<file path="config.mk">
export PLATFORM = asap7
export DESIGN_NAME = speles_taimeris
export DESIGN_NICKNAME = d
export VERILOG_FILES = /design/src/rtl/speles_taimeris_pkg.sv /design/src/rtl/speles_taimeris_tick_prescaler.sv /design/src/rtl/speles_taimeris.sv
export SDC_FILE = /design/constraint.sdc
export NUM_CORES = 1
export LEC_CHECK = 0
export BUFFER_PORTS_ARGS = -buffer_cell BUFx2_ASAP7_75t_R
export CAP_MARGIN = 5
export CORE_UTILIZATION = 60
export CORNER = BC
export DETAILED_ROUTE_END_ITERATION = 7
export PLACE_DENSITY_LB_ADDON = 0.15
export SLEW_MARGIN = 20
export SYNTH_ARGS = -nofsm -noshare
export SYNTH_HDL_FRONTEND = slang
export SYNTH_SLANG_ARGS = --single-unit
</file>
<file path="constraint.sdc">
# times in ps, capacitances in fF
create_clock -name clk -period 344 [get_ports clk]
set_clock_uncertainty 5 [all_clocks]
set_input_delay 51.6 -clock clk [delete_from_list [all_inputs] [get_ports clk]]
set_output_delay 51.6 -clock clk [all_outputs]
set_load 2 [all_outputs]
</file>
<file path="src/rtl/speles_taimeris_pkg.sv">
// Shared constants for the game countdown timer: game-state codes,
// timer FSM encodings and the BCD helper used for the display digits.
package speles_taimeris_pkg;

    localparam int TIME_W = 5;

    // Game state codes, identical to the ones the game logic drives
    localparam logic [1:0] ST_WELCOME = 2'd0;
    localparam logic [1:0] ST_READY   = 2'd1;
    localparam logic [1:0] ST_PLAY    = 2'd2;
    localparam logic [1:0] ST_LOST    = 2'd3;

    localparam logic [1:0] T_IDLE    = 2'd0;
    localparam logic [1:0] T_RUN     = 2'd1;
    localparam logic [1:0] T_EXPIRED = 2'd2;

    typedef struct packed {
        logic [3:0] tens;
        logic [3:0] ones;
    } bcd_t;

    // Remaining time never exceeds 31, so three compares replace a divider
    function automatic bcd_t to_bcd(input logic [TIME_W-1:0] v);
        bcd_t r;
        if (v >= TIME_W'(30)) begin
            r.tens = 4'd3;
            r.ones = 4'(v - TIME_W'(30));
        end else if (v >= TIME_W'(20)) begin
            r.tens = 4'd2;
            r.ones = 4'(v - TIME_W'(20));
        end else if (v >= TIME_W'(10)) begin
            r.tens = 4'd1;
            r.ones = 4'(v - TIME_W'(10));
        end else begin
            r.tens = 4'd0;
            r.ones = 4'(v);
        end
        return r;
    endfunction

endpackage

</file>
<file path="src/rtl/speles_taimeris_tick_prescaler.sv">
// One-second tick generator: counts clk cycles, wraps at TICK_CYCLES-1 and
// reports whether it is in the first half of the second (warning blink phase).
module tick_prescaler #(
    parameter int TICK_CYCLES = 50000000
) (
    input  logic clk,
    input  logic rst,
    input  logic clear,
    input  logic enable,
    output logic tick,
    output logic half
);

    localparam int CW = (TICK_CYCLES > 1) ? $clog2(TICK_CYCLES) : 1;

    logic [CW-1:0] r_count;

    assign tick = enable && (r_count == CW'(TICK_CYCLES - 1));
    assign half = (r_count < CW'(TICK_CYCLES / 2));

    always_ff @(posedge clk) begin
        if (rst || clear) begin
            r_count <= '0;
        end else if (enable) begin
            if (tick) begin
                r_count <= '0;
            end else begin
                r_count <= r_count + 1'b1;
            end
        end
    end

endmodule

</file>
<file path="src/rtl/speles_taimeris.sv">
// Round countdown timer: arms when the game enters PLAY with the start flag
// set, counts whole seconds down and flags expiry, warning and BCD digits.
module speles_taimeris
    import speles_taimeris_pkg::*;
#(
    parameter int TICK_CYCLES = 50000000,
    parameter int WARN_SECS   = 5
) (
    input  logic              clk,
    input  logic              rst,
    input  logic              time_f,
    input  logic [TIME_W-1:0] time_v,
    input  logic [1:0]        state,
    output logic              end_f,
    output logic [TIME_W-1:0] remaining,
    output logic [3:0]        secs_tens,
    output logic [3:0]        secs_ones,
    output logic              running,
    output logic              warn
);

    localparam logic [TIME_W-1:0] WARN_V = TIME_W'(WARN_SECS);

    logic              r_tf_s1, r_tf_s2;
    logic [1:0]        r_st_s1, r_st_s2, r_st_s3, r_state_s;
    logic [1:0]        r_fsm;
    logic [TIME_W-1:0] r_remaining;
    logic              r_end_f, r_running, r_warn;
    logic [3:0]        r_tens, r_ones;

    logic [1:0] w_state_next;
    logic       w_arm, w_tick, w_half, w_clear, w_enable;
    bcd_t       w_bcd;

    // A new game state is accepted only once two synchronized samples agree
    assign w_state_next = (r_st_s2 == r_st_s3) ? r_st_s2 : r_state_s;
    assign w_arm        = (w_state_next == ST_PLAY) && (r_state_s != ST_PLAY) && r_tf_s2;
    assign w_enable     = (r_fsm == T_RUN);
    assign w_clear      = w_arm || (r_fsm != T_RUN);
    assign w_bcd        = to_bcd(r_remaining);

    always_ff @(posedge clk) begin
        if (rst) begin
            r_tf_s1   <= 1'b0;
            r_tf_s2   <= 1'b0;
            r_st_s1   <= ST_WELCOME;
            r_st_s2   <= ST_WELCOME;
            r_st_s3   <= ST_WELCOME;
            r_state_s <= ST_WELCOME;
        end else begin
            r_tf_s1   <= time_f;
            r_tf_s2   <= r_tf_s1;
            r_st_s1   <= state;
            r_st_s2   <= r_st_s1;
            r_st_s3   <= r_st_s2;
            r_state_s <= w_state_next;
        end
    end

    tick_prescaler #(
        .TICK_CYCLES(TICK_CYCLES)
    ) u_prescaler (
        .clk   (clk),
        .rst   (rst),
        .clear (w_clear),
        .enable(w_enable),
        .tick  (w_tick),
        .half  (w_half)
    );

    // Arm has priority over everything; leaving PLAY beats a coincident tick
    always_ff @(posedge clk) begin
        if (rst) begin
            r_fsm       <= T_IDLE;
            r_remaining <= '0;
            r_end_f     <= 1'b0;
            r_running   <= 1'b0;
        end else if (w_arm) begin
            if (time_v == '0) begin
                r_fsm       <= T_EXPIRED;
                r_remaining <= '0;
                r_end_f     <= 1'b1;
                r_running   <= 1'b0;
            end else begin
                r_fsm       <= T_RUN;
                r_remaining <= time_v;
                r_end_f     <= 1'b0;
                r_running   <= 1'b1;
            end
        end else begin
            case (r_fsm)
                T_RUN: begin
                    if (w_state_next != ST_PLAY) begin
                        r_fsm     <= T_IDLE;
                        r_running <= 1'b0;
                    end else if (w_tick) begin
                        if (r_remaining > TIME_W'(1)) begin
                            r_remaining <= r_remaining - TIME_W'(1);
                        end else begin
                            r_remaining <= '0;
                            r_end_f     <= 1'b1;
                            r_running   <= 1'b0;
                            r_fsm       <= T_EXPIRED;
                        end
                    end
                end
                T_EXPIRED: begin
                    if (w_state_next != ST_PLAY) begin
                        r_fsm   <= T_IDLE;
                        r_end_f <= 1'b0;
                    end
                end
                T_IDLE: begin
                end
                default: begin
                    r_fsm     <= T_IDLE;
                    r_end_f   <= 1'b0;
                    r_running <= 1'b0;
                end
            endcase
        end
    end

    always_ff @(posedge clk) begin
        if (rst) begin
            r_warn <= 1'b0;
            r_tens <= 4'd0;
            r_ones <= 4'd0;
        end else begin
            r_warn <= r_running && (r_remaining <= WARN_V) && w_half;
            r_tens <= w_bcd.tens;
            r_ones <= w_bcd.ones;
        end
    end

    assign end_f     = r_end_f;
    assign remaining = r_remaining;
    assign secs_tens = r_tens;
    assign secs_ones = r_ones;
    assign running   = r_running;
    assign warn      = r_warn;

endmodule

</file>
==> After elaboration in Yosys (flattened, before gate mapping) <==
Cells that the tools add are included.
W data, S select, Z words.
{ "word_totals": {"regBits": 54, "output_inout_bits": 16} }
{ "classes": {"muxes": 31, "magnitude_cmp": 6, "addsub": 5, "n_eq_ne": 17, "n_reduce_logical": 17} }
{ "ops": {"columns": ["cell", "n"], "rows": [
  ["$mux W5", 7],
  ["$add A26 B1 Y26 const B", 1],
  ["$eq A26 B26 Y1 const B", 1],
  ["$lt A26 B25 Y1 const B", 1],
  ["$mux W26", 1],
  ["$mux W2", 7],
  ["$mux W6", 2],
  ["$ne A3 B3 Y1 const B", 4],
  ["$mux W1", 11],
  ["$ge A5 B5 Y1 const B", 2],
  ["$ne A2 B2 Y1 const B", 4],
  ["$ne A4 B4 Y1 const B", 2],
  ["$sub A4 B4 Y4 const B", 2],
  ["$pmux W2 S3", 1],
  ["$reduce_and A3 Y1", 2],
  ["$ge A5 B4 Y1 const B", 1],
  ["$gt A5 B1 Y1 const B", 1],
  ["$le A5 B3 Y1 const B", 1],
  ["$logic_and A1 B1 Y1", 5],
  ["$logic_not A5 Y1", 1],
  ["$reduce_and A5 Y1", 1],
  ["$sub A5 B1 Y5 const B", 1],
  ["$eq A2 B2 Y1 const B", 2],
  ["$ne A2 B1 Y1 const B", 2],
  ["other kinds (11)", 13]
]} }

==> Logic depth before layout (Yosys ltp) <==
Gate-level depths: netlist of run 1.
{ "depth": {"depth_word": 7, "ltp_mapped": 8} }

==> Hierarchy <==
A second synthesis of run 1 with hierarchy kept.
{ "unflattened": {"hier_cells": 309, "area_unflattened_um2": 40.168} }
{ "by_module_without_submodules": {"columns": ["module", "n_inst", "cells_each", "seq_area_each_um2", "area_each_um2"], "rows": [
  ["speles_taimeris", 1, 164, 7.582, 20.193],
  ["tick_prescaler", 1, 145, 7.582, 19.975]
]} }

==> Worst setup path before layout of run 1 <==
No wires, ideal clock.
{ "synth_path": {"kind": "reg2reg", "from": "register u_prescaler.r_count[4]", "to": "register u_prescaler.r_count[19]", "slack_ps": 92.3, "required_time_ps": 324.1, "n_path_buf": 1, "stages_incl_launch_ff": 8, "t_arrival_ps": 231.8, "period_less_slack_ps": 251.7, "cell_sequence": "DFFHQNx1 OR5x1 OR5x1 BUFx3 OR4x2 OR4x1 XOR2x2 AND2x4"} }
{ "synth_between": {"elab_chain_cells": 3, "elab_cells_between_ends": 4, "classes_between": "1 x add/sub; 1 x eq/ne; 1 x mux; 1 x reduce/logical"} }
{ "synth_rtl": {"columns": ["element", "line", "source"], "rows": [
  ["from (decl)", "speles_taimeris_tick_prescaler.sv:16", "logic [CW-1:0] r_count;"],
  ["from (signal assigned)", "speles_taimeris_tick_prescaler.sv:28", "r_count <= r_count + 1'b1;"],
  ["parallel branches: the longest is 2 deep, another holds $add A26 B1 Y26", null, null],
  ["$mux W26 *", "speles_taimeris_tick_prescaler.sv:25", "if (tick) begin"]
]} }
Every way passes the cells marked *.
A chain may end at the register's enable or synchronous reset.

==> Worst setup path after layout of run 1 <==
{ "layout_path": {"from": "register u_prescaler.r_count[4]", "to": "register u_prescaler.r_count[20]"} }
Same word-level chain as after synthesis.

==> results of run 1 <==
-- placed cells by master (no fill, tap or decap) --
cell / synthesis / layout
INVx1: 29 / 29
AND5x1: 1 / 1
AOI22x1: 2 / 2
OAI22x1: 1 / 1
AND4x1: 3 / 3
OR4x2: 2 / 2
OA21x2: 8 / 8
OR5x1: 8 / 8
OR4x1: 13 / 13
OA211x2: 7 / 7
OR2x4: 1 / 1
NOR2x1: 12 / 12
DFFHQNx1: 52 / 52
TIELOx1: 1 / 2
AOI221x1: 2 / 2
INVx3: 0 / 1
BUFx2: 16 / 29
AO222x2: 1 / 1
AOI21x1: 5 / 5
AND2x2: 21 / 21
OR2x2: 12 / 12
XNOR2x2: 4 / 4
OAI21x1: 3 / 3
BUFx3: 1 / 2
OR3x1: 25 / 25
AND3x1: 21 / 21
OA31x2: 1 / 1
AO21x1: 9 / 9
XOR2x2: 11 / 11
NAND2x1: 25 / 25
AO221x1: 2 / 2
AND2x4: 1 / 1
NAND3x1: 2 / 2
NOR3x1: 1 / 1
AO32x1: 2 / 2
BUFx12: 0 / 1
MAJx2: 1 / 1
OR3x2: 1 / 1
OA22x2: 1 / 1
-- synth_stat cells (all sizes together) --
cell    number  area share [%]
AND2        22             5.0
AND3        21             4.7
AND4         3            0.78
AND5         1            0.30
AO21         9             2.0
AO221        2            0.74
AO222        1            0.44
AO32         2            0.59
AOI21        5             1.5
AOI22        2            0.74
AOI221       2             1.0
BUF         17             3.2
DFFHQN      52              38
INV         29             3.2
MAJ          1            0.33
NAND2       25             5.5
NAND3        2            0.81
NOR2        12             2.7
NOR3         1            0.41
OA21         8             2.1
OA211        7             2.1
OA22         1            0.37
OA31         1            0.55
OAI21        3            0.89
OAI22        1            0.37
OR2         13             3.0
OR3         26             5.8
OR4         15             4.0
OR5          8             2.4
TIELO        1            0.11
XNOR2        4             1.6
XOR2        11             4.5
-- state kept, by name, indices dropped and copies added (netlist names), 2 cells and up --
register and cells:
secs_tens 2, r_fsm 2, u_prescaler.r_count 26, r_st_s1 2, r_state_s 2, r_st_s2 2
secs_ones 4, remaining 5, r_st_s3 2
-- worst max-delay path, stage by stage (launching register included) --
cell and delay, ps:
DFFHQNx1 49, OR5x1 41, OR5x1 52, OR3x1 37, OR3x1 28, XOR2x2 26
AND2x2 14
-- per-layer routing --
metal	up-vias	routed length, µm	global-route usage [%]
M4	18	51	2.352
M1	1091	-	-
M7	-	0	0
M2	1407	277	18.71
M3	112	278	14.34
M6	0	0	0
M5	0	15	2.113
-- stage by stage --
step                hold slack (ps)  utilization, %
finish                        12.11           67.48
global route                  9.993           67.48
CTS                           11.91           67.48
detailed placement            28.35           66.30
global placement              28.04           66.30
floorplan                     27.84               -
-- final timing paths --
check                           slack (ps)  depth (start not counted)                 endpoint                    from
worst min-delay path                    12                          2                  r_tf_s1                  time_f
worst min register to register          27                          1               r_st_s2[1]              r_st_s1[1]
worst max-delay path                    84                          6  u_prescaler.r_count[20]  u_prescaler.r_count[4]
worst max register to register          84                          6  u_prescaler.r_count[20]  u_prescaler.r_count[4]
-- area by class of cell --
type | instances | area [µm²]
Fill cell | 323 | 20.48
Multi-Input combinational cell | 209 | 21.71
Inverter | 29 | 1.268
Clock buffer | 7 | 0.6707
Tie cell | 2 | 0.08748
Timing Repair Buffer | 25 | 1.852
Clock inverter | 1 | 0.07290
Tap cell | 58 | 1.691
Sequential cell | 52 | 15.16
-- cells by family (layout without fill, tap and decap cells) --
family | after synthesis | count (layout) | share of synthesized area, %
fa+ha+maj | 1 | 1 | 0.3327
compound gates | 44 | 44 | 13.35
flops | 52 | 52 | 38.45
other cells | 1 | 2 | 0.1109
xor+xnor | 15 | 15 | 6.100
buf+inv | 46 | 62 | 6.396
simple gates | 149 | 149 | 35.27
-- report_power, final --
part / internal, W / switching (W)
Combinational: 0.00000589 / 0.00000712
Clock: 0.0000452 / 0.0000724
Sequential: 0.000228 / 0.00000152
==> out/results.txt, run 1 <==
status: completed
vias per inst: 6.862
synth unique cells: 37
sequential share of the synthesized area: 38.45%
crit path kind: reg2reg
Layout Cells excl Fill: 383
total power: 0.0003600 W
DRT antenna net count: 0
RSZ-0062 raised after global routing: false
detailed placement HPWL: 451.1 µm
Max Freq: 3840 MHz
Mapped Area: 39.44 µm²
H-tree lvl count: 2
DP Cell Count: 375
die area: 102.2 µm²
Slew HR: 76.05%
Final Cycle Share: 75.70%
#FFs+latches synth: 52
Final Hold Viols: 0
Setup WS pre-CTS: 84.04 ps
Setup TNS: 0 ps
fin. max-slew vios: 0
Leak Pwr: 26.70 nW
CP max FO: 8
initial drt markers: 49
count of final setup violators: 0
Worst Hold Class: in2reg
Max-Cap Viols: 0
final wirelength: 621 µm
Setup Fix Bufs, Post-CTS: 0
DR DRC count: 0
GRT overflow: 0
Critical Path End Type: flop
fraction of layout cells with a size suffix above 1: 32.31%
synthesized area per cell: 0.1280 µm²
clk buf depth: 2
Layout area overhead: 7.800%
Final WS setup: 83.61 ps
aggregate global-route resource usage: 7.679%
final net count: 334
finished layout cell area: 42.52 µm²
Worst Path Required: 374 ps
first-pass GRT wire length: 1027 µm
Post-CTS Hold Buffers: 0
crit path time final: 260.4 ps
Die Span Y: 10.11 µm
CORE AREA: 63.00 µm²
cell count after synthesis: 308
# diodes: 0
I/O Pins: 26
Initial Util: 62.60%
Synth warnings: 1
WL/cell: 1.621 µm
# rows: 29
RD Place Congestion: 0.5492
Worst Tran Pin Value: 76.65 ps
vias in the first global route: 2,418
crit path launch type: flop
placed cell area: 41.77 µm²
CTS tree: done
CTS root buffer: BUFx2
CTS sink count: 52
Die W: 10.11 µm
worst skew pair latency: 43 ps
TritonCTS Buffers: 5
largest net degree at the start of global routing: 17
Post-CTS Resized: 0
Pre-antenna DRT Iters: 3
Worst Path Arrival: 290 ps
Max IR drop VDD: 2.607 mV
clock-pin transition on the worst setup and hold timing paths: 35 ps
Via Count: 2,628
IO buf count: 23
PD cells: 8467 mW/mm²
Power figures use the tool's default switching activity.
==> run 2: changes to the inputs <==
==> constraint.sdc (replaced) <==
# times in ps, capacitances in fF
create_clock -name clk -period 260 [get_ports clk]
set_clock_uncertainty 5 [all_clocks]
set_input_delay 39 -clock clk [delete_from_list [all_inputs] [get_ports clk]]
set_output_delay 39 -clock clk [all_outputs]
set_load 2 [all_outputs]
==> run 2 against run 1 <==
Register-to-register slack worse by 72 ps. Critical path depth stayed put. Total power is 27% higher. Via count up 2.1%. Non-clock buffer count rose by 11. Maximum frequency grew 4.7%. Utilization up 1.3 points. Hold slack lost 0.066 ps.
==> out/results.txt, run 2 (synthesis results as in run 1) <==
status: completed (unchanged)
WHS Path Cells: 3 (was 2)
clk buf depth: 2 (unchanged)
final net count: 345 (was 334)
crit path kind: reg2reg (unchanged)
Reg-to-Reg Start: u_prescaler.r_count[5] (was u_prescaler.r_count[4])
Max-Cap Viols: 0 (unchanged)
clock group share of total power: 30.0% (was 32.7%)
HP Start: time_f (unchanged)
aggregate global-route resource usage: 7.820% (was 7.679%)
Via Count: 2,683 (was 2,628)
Critical Path End Type: flop (unchanged)
worst skew pair latency: 42 ps (was 43 ps)
Initial Util: 62.60% (unchanged)
Worst Path Arrival: 278 ps (was 290 ps)
Layout area overhead: 9.833% (was 7.800%)
RR Endpoint: u_prescaler.r_count[20] (unchanged)
final wirelength: 622 µm (was 621 µm)
CORE AREA: 63.00 µm² (unchanged)
R2R setup slack: 11 ps (was 84 ps)
H-tree lvl count: 2 (unchanged)
RSZ-0062 raised after global routing: false (unchanged)
initial drt markers: 53 (was 49)
# diodes: 0 (unchanged)
IO buf count: 23 (unchanged)
CTS root buffer: BUFx2 (unchanged)
# rows: 29 (unchanged)
DRT antenna net count: 0 (unchanged)
Sw Ratio: 22.64% (was 22.51%)
Post-CTS Hold Buffers: 3 (was 0)
Final Cycle Share: 95.65% (was 75.70%)
first-pass GRT wire length: 1036 µm (was 1027 µm)
GRT overflow: 0 (unchanged)
most frequent cells in the layout: DFFHQNx1 (52), BUFx2 (33), INVx1 (29) (was DFFHQNx1 (52), INVx1 (29), BUFx2 (29))
Hold Path End: r_tf_s1 (unchanged)
WL/cell: 1.579 µm (was 1.621 µm)
Post-CTS Resized: 0 (unchanged)
Max IR drop VDD: 2.771 mV (was 2.607 mV)
CTS sink count: 52 (unchanged)
RD Place Congestion: 0.5794 (was 0.5492)
Reg with most FFs: u_prescaler.r_count (unchanged)
Reg2Reg Depth: 6 (unchanged)
Max Freq: 4021 MHz (was 3840 MHz)
I/O Pins: 26 (unchanged)
CTS tree: done (unchanged)
max FFs per register: 26 (unchanged)
clock-pin transition on the worst setup and hold timing paths: 32 ps (was 35 ps)
Worst Hold Class: in2reg (unchanged)
detailed placement HPWL: 462.4 µm (was 451.1 µm)
Slew HR: 76.99% (was 76.05%)
P_int: 0.0003548 W (was 0.0002789 W)
commonest non-fill, non-tap cell in the layout: DFFHQNx1 (unchanged)
Leak Pwr: 27.98 nW (was 26.70 nW)
Setup TNS: 0 ps (unchanged)
Pre-antenna DRT Iters: 4 (was 3)
Final WS setup: 11.32 ps (was 83.61 ps)
Die W: 10.11 µm (unchanged)
die area: 102.2 µm² (unchanged)
largest net degree at the start of global routing: 18 (was 17)
fraction of layout cells with a size suffix above 1: 34.52% (was 32.31%)
count of final setup violators: 0 (unchanged)
crit path launch type: flop (unchanged)
Worst Tran Pin Value: 73.62 ps (was 76.65 ps)
Setup Fix Bufs, Post-CTS: 0 (unchanged)
crit path time final: 248.7 ps (was 260.4 ps)
part of the power in registers: 66.1% (was 63.7%)
Worst Path Required: 290 ps (was 374 ps)
Combinational Power Share: 3.9% (was 3.6%)
DR DRC count: 0 (unchanged)
Final Hold Viols: 0 (unchanged)
total net switching power: 0.0001038 W (was 0.00008102 W)
fin. max-slew vios: 0 (unchanged)
vias in the first global route: 2,442 (was 2,418)
PD cells: 10,590 mW/mm² (was 8467 mW/mm²)
CP max FO: 5 (was 8)
TritonCTS Buffers: 5 (unchanged)
Setup WS pre-CTS: 10.93 ps (was 84.04 ps)
Die Span Y: 10.11 µm (unchanged)
vias per inst: 6.810 (was 6.862)
## run 2: cell count changes in the layout (fill, tap and decap cells not counted), sizes merged
cell,previous run,this run
BUF,32,44
INV,30,29
## run 2: layer usage
layer	routed length, µm	vias to the layer above	global-route usage, %
M7	0	-	0
M6	0	0	0
M5	17	0	2.198
M4	59	18	2.393
M3	291	130	15.09
M2	254	1422	18.48
M1	-	1113	-
## run 2: area by class of cell
class                      count  area [µm²]
timing repair buffer          36       2.770
multi-input combinational    209       21.71
tap                           58       1.691
tie                            2     0.08748
clock buffer                   8      0.6269
sequential                    52       15.16
inverter                      29       1.268
fill                         357       19.68
## run 2: worst max path at each step
stage                     slack, ps              startpoint                 endpoint  cells after the start
after global placement           13  u_prescaler.r_count[5]  u_prescaler.r_count[19]                      6
after floorplan                   8  u_prescaler.r_count[4]  u_prescaler.r_count[19]                      7
after global routing              7  u_prescaler.r_count[5]  u_prescaler.r_count[20]                      6
after detailed placement         11  u_prescaler.r_count[5]  u_prescaler.r_count[19]                      6
after CTS                        13  u_prescaler.r_count[5]  u_prescaler.r_count[20]                      6
final                            11  u_prescaler.r_count[5]  u_prescaler.r_count[20]                      6
## run 2: worst max-delay path: stages, from the launching register on
cell	delay (ps)
DFFHQNx1	47
OR5x1	41
OR5x1	44
OR3x1	34
OR3x1	29
XOR2x2	26
AND2x2	14
## run 2: power by group through the flow
stage                     combinational, W  clock, W  sequential, W
after floorplan                  0.0000138         0       0.000315
after global placement           0.0000167         0       0.000315
after detailed placement         0.0000167         0       0.000315
after CTS                        0.0000177  0.000139       0.000303
after global routing             0.0000185  0.000146       0.000304
final                            0.0000177  0.000138       0.000303
## run 2: stage by stage
step	utilization, %	instances	area [µm²]	power (W)	hold slack, ps
after global routing	68.76	394	43.32	0.0004681	9.931
final	68.76	394	43.32	0.0004586	12.05
after detailed placement	67.42	383	42.47	0.0003320	28.58
after CTS	68.76	394	43.32	0.0004606	11.13
after global placement	67.42	383	42.47	0.0003318	27.89
after floorplan	-	309	39.48	0.0003285	27.84
==> run 3: changes to the inputs <==
--- a/config.mk
+++ b/config.mk
@@ -5,7 +5,7 @@
 export SDC_FILE = /design/constraint.sdc
 export NUM_CORES = 1
 export LEC_CHECK = 0
-export BUFFER_PORTS_ARGS = -buffer_cell BUFx2_ASAP7_75t_R
+export BUFFER_PORTS_ARGS = -buffer_cell BUFx3_ASAP7_75t_R
 export CAP_MARGIN = 5
 export CORE_UTILIZATION = 60
 export CORNER = BC
==> run 3 against run 2 <==
Wire length decreased by 1.4%. Maximum frequency fell by 1.3%. Sequential power barely moved. Hold slack lost 3.6 ps. Utilization grew 1.2 points. Register-to-register slack lost 3 ps.
==> out/results.txt, run 3 (synthesis results as in run 1) <==
hold slack: 8.469 ps (was 12.05 ps)
Via Count: 2,714 (was 2,683)
Crit path largest cell delay: 47 ps (about the same)
Leak Pwr: 29.18 nW (was 27.98 nW)
GRT overflow: 0 (unchanged)
vias in the first global route: 2,465 (was 2,442)
DR DRC count: 0 (unchanged)
initial drt markers: 63 (was 53)
PD cells: 11,450 mW/mm² (was 10,590 mW/mm²)
Critical Path End Type: flop (unchanged)
crit path kind: reg2reg (unchanged)
# fillers: 329 (was 357)
Max Freq: 3970 MHz (was 4021 MHz)
crit-path leading delay family: simple AND/OR/NAND/NOR gates (unchanged)
CP max FO: 5 (unchanged)
vias per inst: 6.871 (was 6.810)
CORE AREA: 63.00 µm² (unchanged)
Max IR drop VDD: 3.017 mV (was 2.771 mV)
Reg with most FFs: u_prescaler.r_count (unchanged)
Max-Cap Viols: 0 (unchanged)
part of the power in registers: 60.1% (was 66.1%)
worst setup path startpoint: u_prescaler.r_count[5] (unchanged)
P_int: 0.0003987 W (was 0.0003548 W)
most frequent cells in the layout: DFFHQNx1 (52), BUFx3 (34), INVx1 (29) (was DFFHQNx1 (52), BUFx2 (33), INVx1 (29))
Final Hold Viols: 0 (unchanged)
Post-Route Utilization: 69.94% (was 68.76%)
RSZ-0062 raised after global routing: false (unchanged)
H-tree lvl count: 2 (unchanged)
clock group share of total power: 36.1% (was 30.0%)
CTS sink count: 52 (unchanged)
Post-CTS Resized: 0 (unchanged)
total net switching power: 0.0001060 W (was 0.0001038 W)
CTS tree: done (unchanged)
# rows: 29 (unchanged)
crit path launch type: flop (unchanged)
DRT antenna net count: 0 (unchanged)
Slew HR: 80.69% (was 76.99%)
IO buf count: 23 (unchanged)
worst skew pair latency: 44 ps (was 42 ps)
status: completed (unchanged)
RR Endpoint: u_prescaler.r_count[20] (unchanged)
RD Place Congestion: 0.5403 (was 0.5794)
Multi-input gate area: 21.71 µm² (unchanged)
Worst Tran Pin Value: 61.81 ps (was 73.62 ps)
Reg-to-Reg Start: u_prescaler.r_count[5] (unchanged)
die area: 102.2 µm² (unchanged)
Initial Util: 62.60% (unchanged)
Die Span Y: 10.11 µm (unchanged)
Reg area: 15.16 µm² (unchanged)
TritonCTS Buffers: 5 (unchanged)
detailed placement HPWL: 459.7 µm (was 462.4 µm)
Worst Hold Class: in2reg (unchanged)
Final Cycle Share: 96.88% (was 95.65%)
WL/cell: 1.552 µm (was 1.579 µm)
final wirelength: 613 µm (was 622 µm)
CP Buf/Inv Count: 0 (unchanged)
Pre-antenna DRT Iters: 4 (unchanged)
max FFs per register: 26 (unchanged)
I/O Pins: 26 (unchanged)
slowest cell on the critical path: DFFHQNx1 (unchanged)
Setup TNS: 0 ps (unchanged)
Layout area overhead: 11.72% (was 9.833%)
CTS root buffer: BUFx2 (unchanged)
first-pass GRT wire length: 1029 µm (was 1036 µm)
crit path cell chain: OR5x1, OR5x1, OR3x1, OR3x1, XOR2x2, AND2x2 (unchanged)
Combinational Power Share: 3.8% (was 3.9%)
Worst Setup EP: u_prescaler.r_count[20] (unchanged)
count of final setup violators: 0 (unchanged)
final net count: 346 (was 345)
clock-pin transition on the worst setup and hold timing paths: 37 ps (was 32 ps)
crit path time final: 251.9 ps (was 248.7 ps)
fraction of layout cells with a size suffix above 1: 34.72% (was 34.52%)
Sw Ratio: 20.99% (was 22.64%)
clk buf depth: 2 (unchanged)
HP Start: rst (was time_f)
largest net degree at the start of global routing: 18 (unchanged)
aggregate global-route resource usage: 7.756% (was 7.820%)
Die W: 10.11 µm (unchanged)
commonest non-fill, non-tap cell in the layout: DFFHQNx1 (unchanged)
Worst Path Required: 289 ps (was 290 ps)
WP depth: 6 (unchanged)
fin. max-slew vios: 0 (unchanged)
Reg2Reg Depth: 6 (unchanged)
# diodes: 0 (unchanged)
Worst Path Arrival: 281 ps (was 278 ps)
R2R setup slack: 8 ps (was 11 ps)
==> run 3: cell count changes in the layout (fill, tap and decap cells not counted) <==
cell / before / now
BUFx2: 33 / 8
BUFx12: 0 / 2
BUFx3: 10 / 34
==> run 3: power groups by stage <==
stage	Clock (W)	Sequential, W	Combinational [W]
5_1_grt	0.000194	0.000304	0.0000198
3_5_place_dp	0	0.000315	0.0000178
6_report	0.000182	0.000303	0.0000189
3_3_place_gp	0	0.000315	0.0000178
4_1_cts	0.000184	0.000303	0.0000189
2_1_floorplan	0	0.000315	0.0000138
==> run 3: worst reg2reg max path: stages (launching register included) <==
cell and delay [ps]:
DFFHQNx1 47, OR5x1 42, OR5x1 45, OR3x1 35, OR3x1 29, XOR2x2 26, AND2x2 14
==> run 3: how the worst min path moves through the flow <==
stage	slack (ps)	cells after the start	end
after floorplan	28	1	r_st_s2[0]
after global placement	28	1	r_tf_s2
after detailed placement	29	1	r_st_s2[0]
after CTS	9	2	r_state_s[0]
after global routing	8	3	r_st_s1[1]
final	8	2	r_fsm[0]
==> run 3: area by class of cell <==
class,instances,area share [%]
Tap cell,58,3.839
Clock buffer,8,2.151
Inverter,29,2.879
Timing Repair Buffer,37,7.247
Multi-Input combinational cell,209,49.27
Sequential cell,52,34.41
Tie cell,2,0.1985
==> run 3: stage by stage <==
stage	cells	setup WS (ps)	cell area (µm²)	power, W
3_5_place_dp	384	10.94	42.89	0.0003331
3_3_place_gp	384	13.00	42.89	0.0003329
4_1_cts	395	12.32	44.06	0.0005064
5_1_grt	395	5.775	44.06	0.0005176
2_1_floorplan	309	8.276	39.48	0.0003285
6_report	395	8.121	44.06	0.0005047
==> run 3: metal layers <==
layer  share of wire (%)  wire, µm  vias to the layer above  track usage, %
M1                     -         -                     1115               -
M2                    41       251                     1452           18.52
M3                    47       287                      127           14.78
M4                   9.3        57                       20           2.028
M5                   2.8        17                        0           2.578
M6                     0         0                        0               0
M7                     0         0                        -               0
==> run 3: timing repair <==
action                                 4_1_cts  5_1_grt
endpoints found under the hold margin        3        0
hold buffers                                 3        0
setup buffers                                0        0
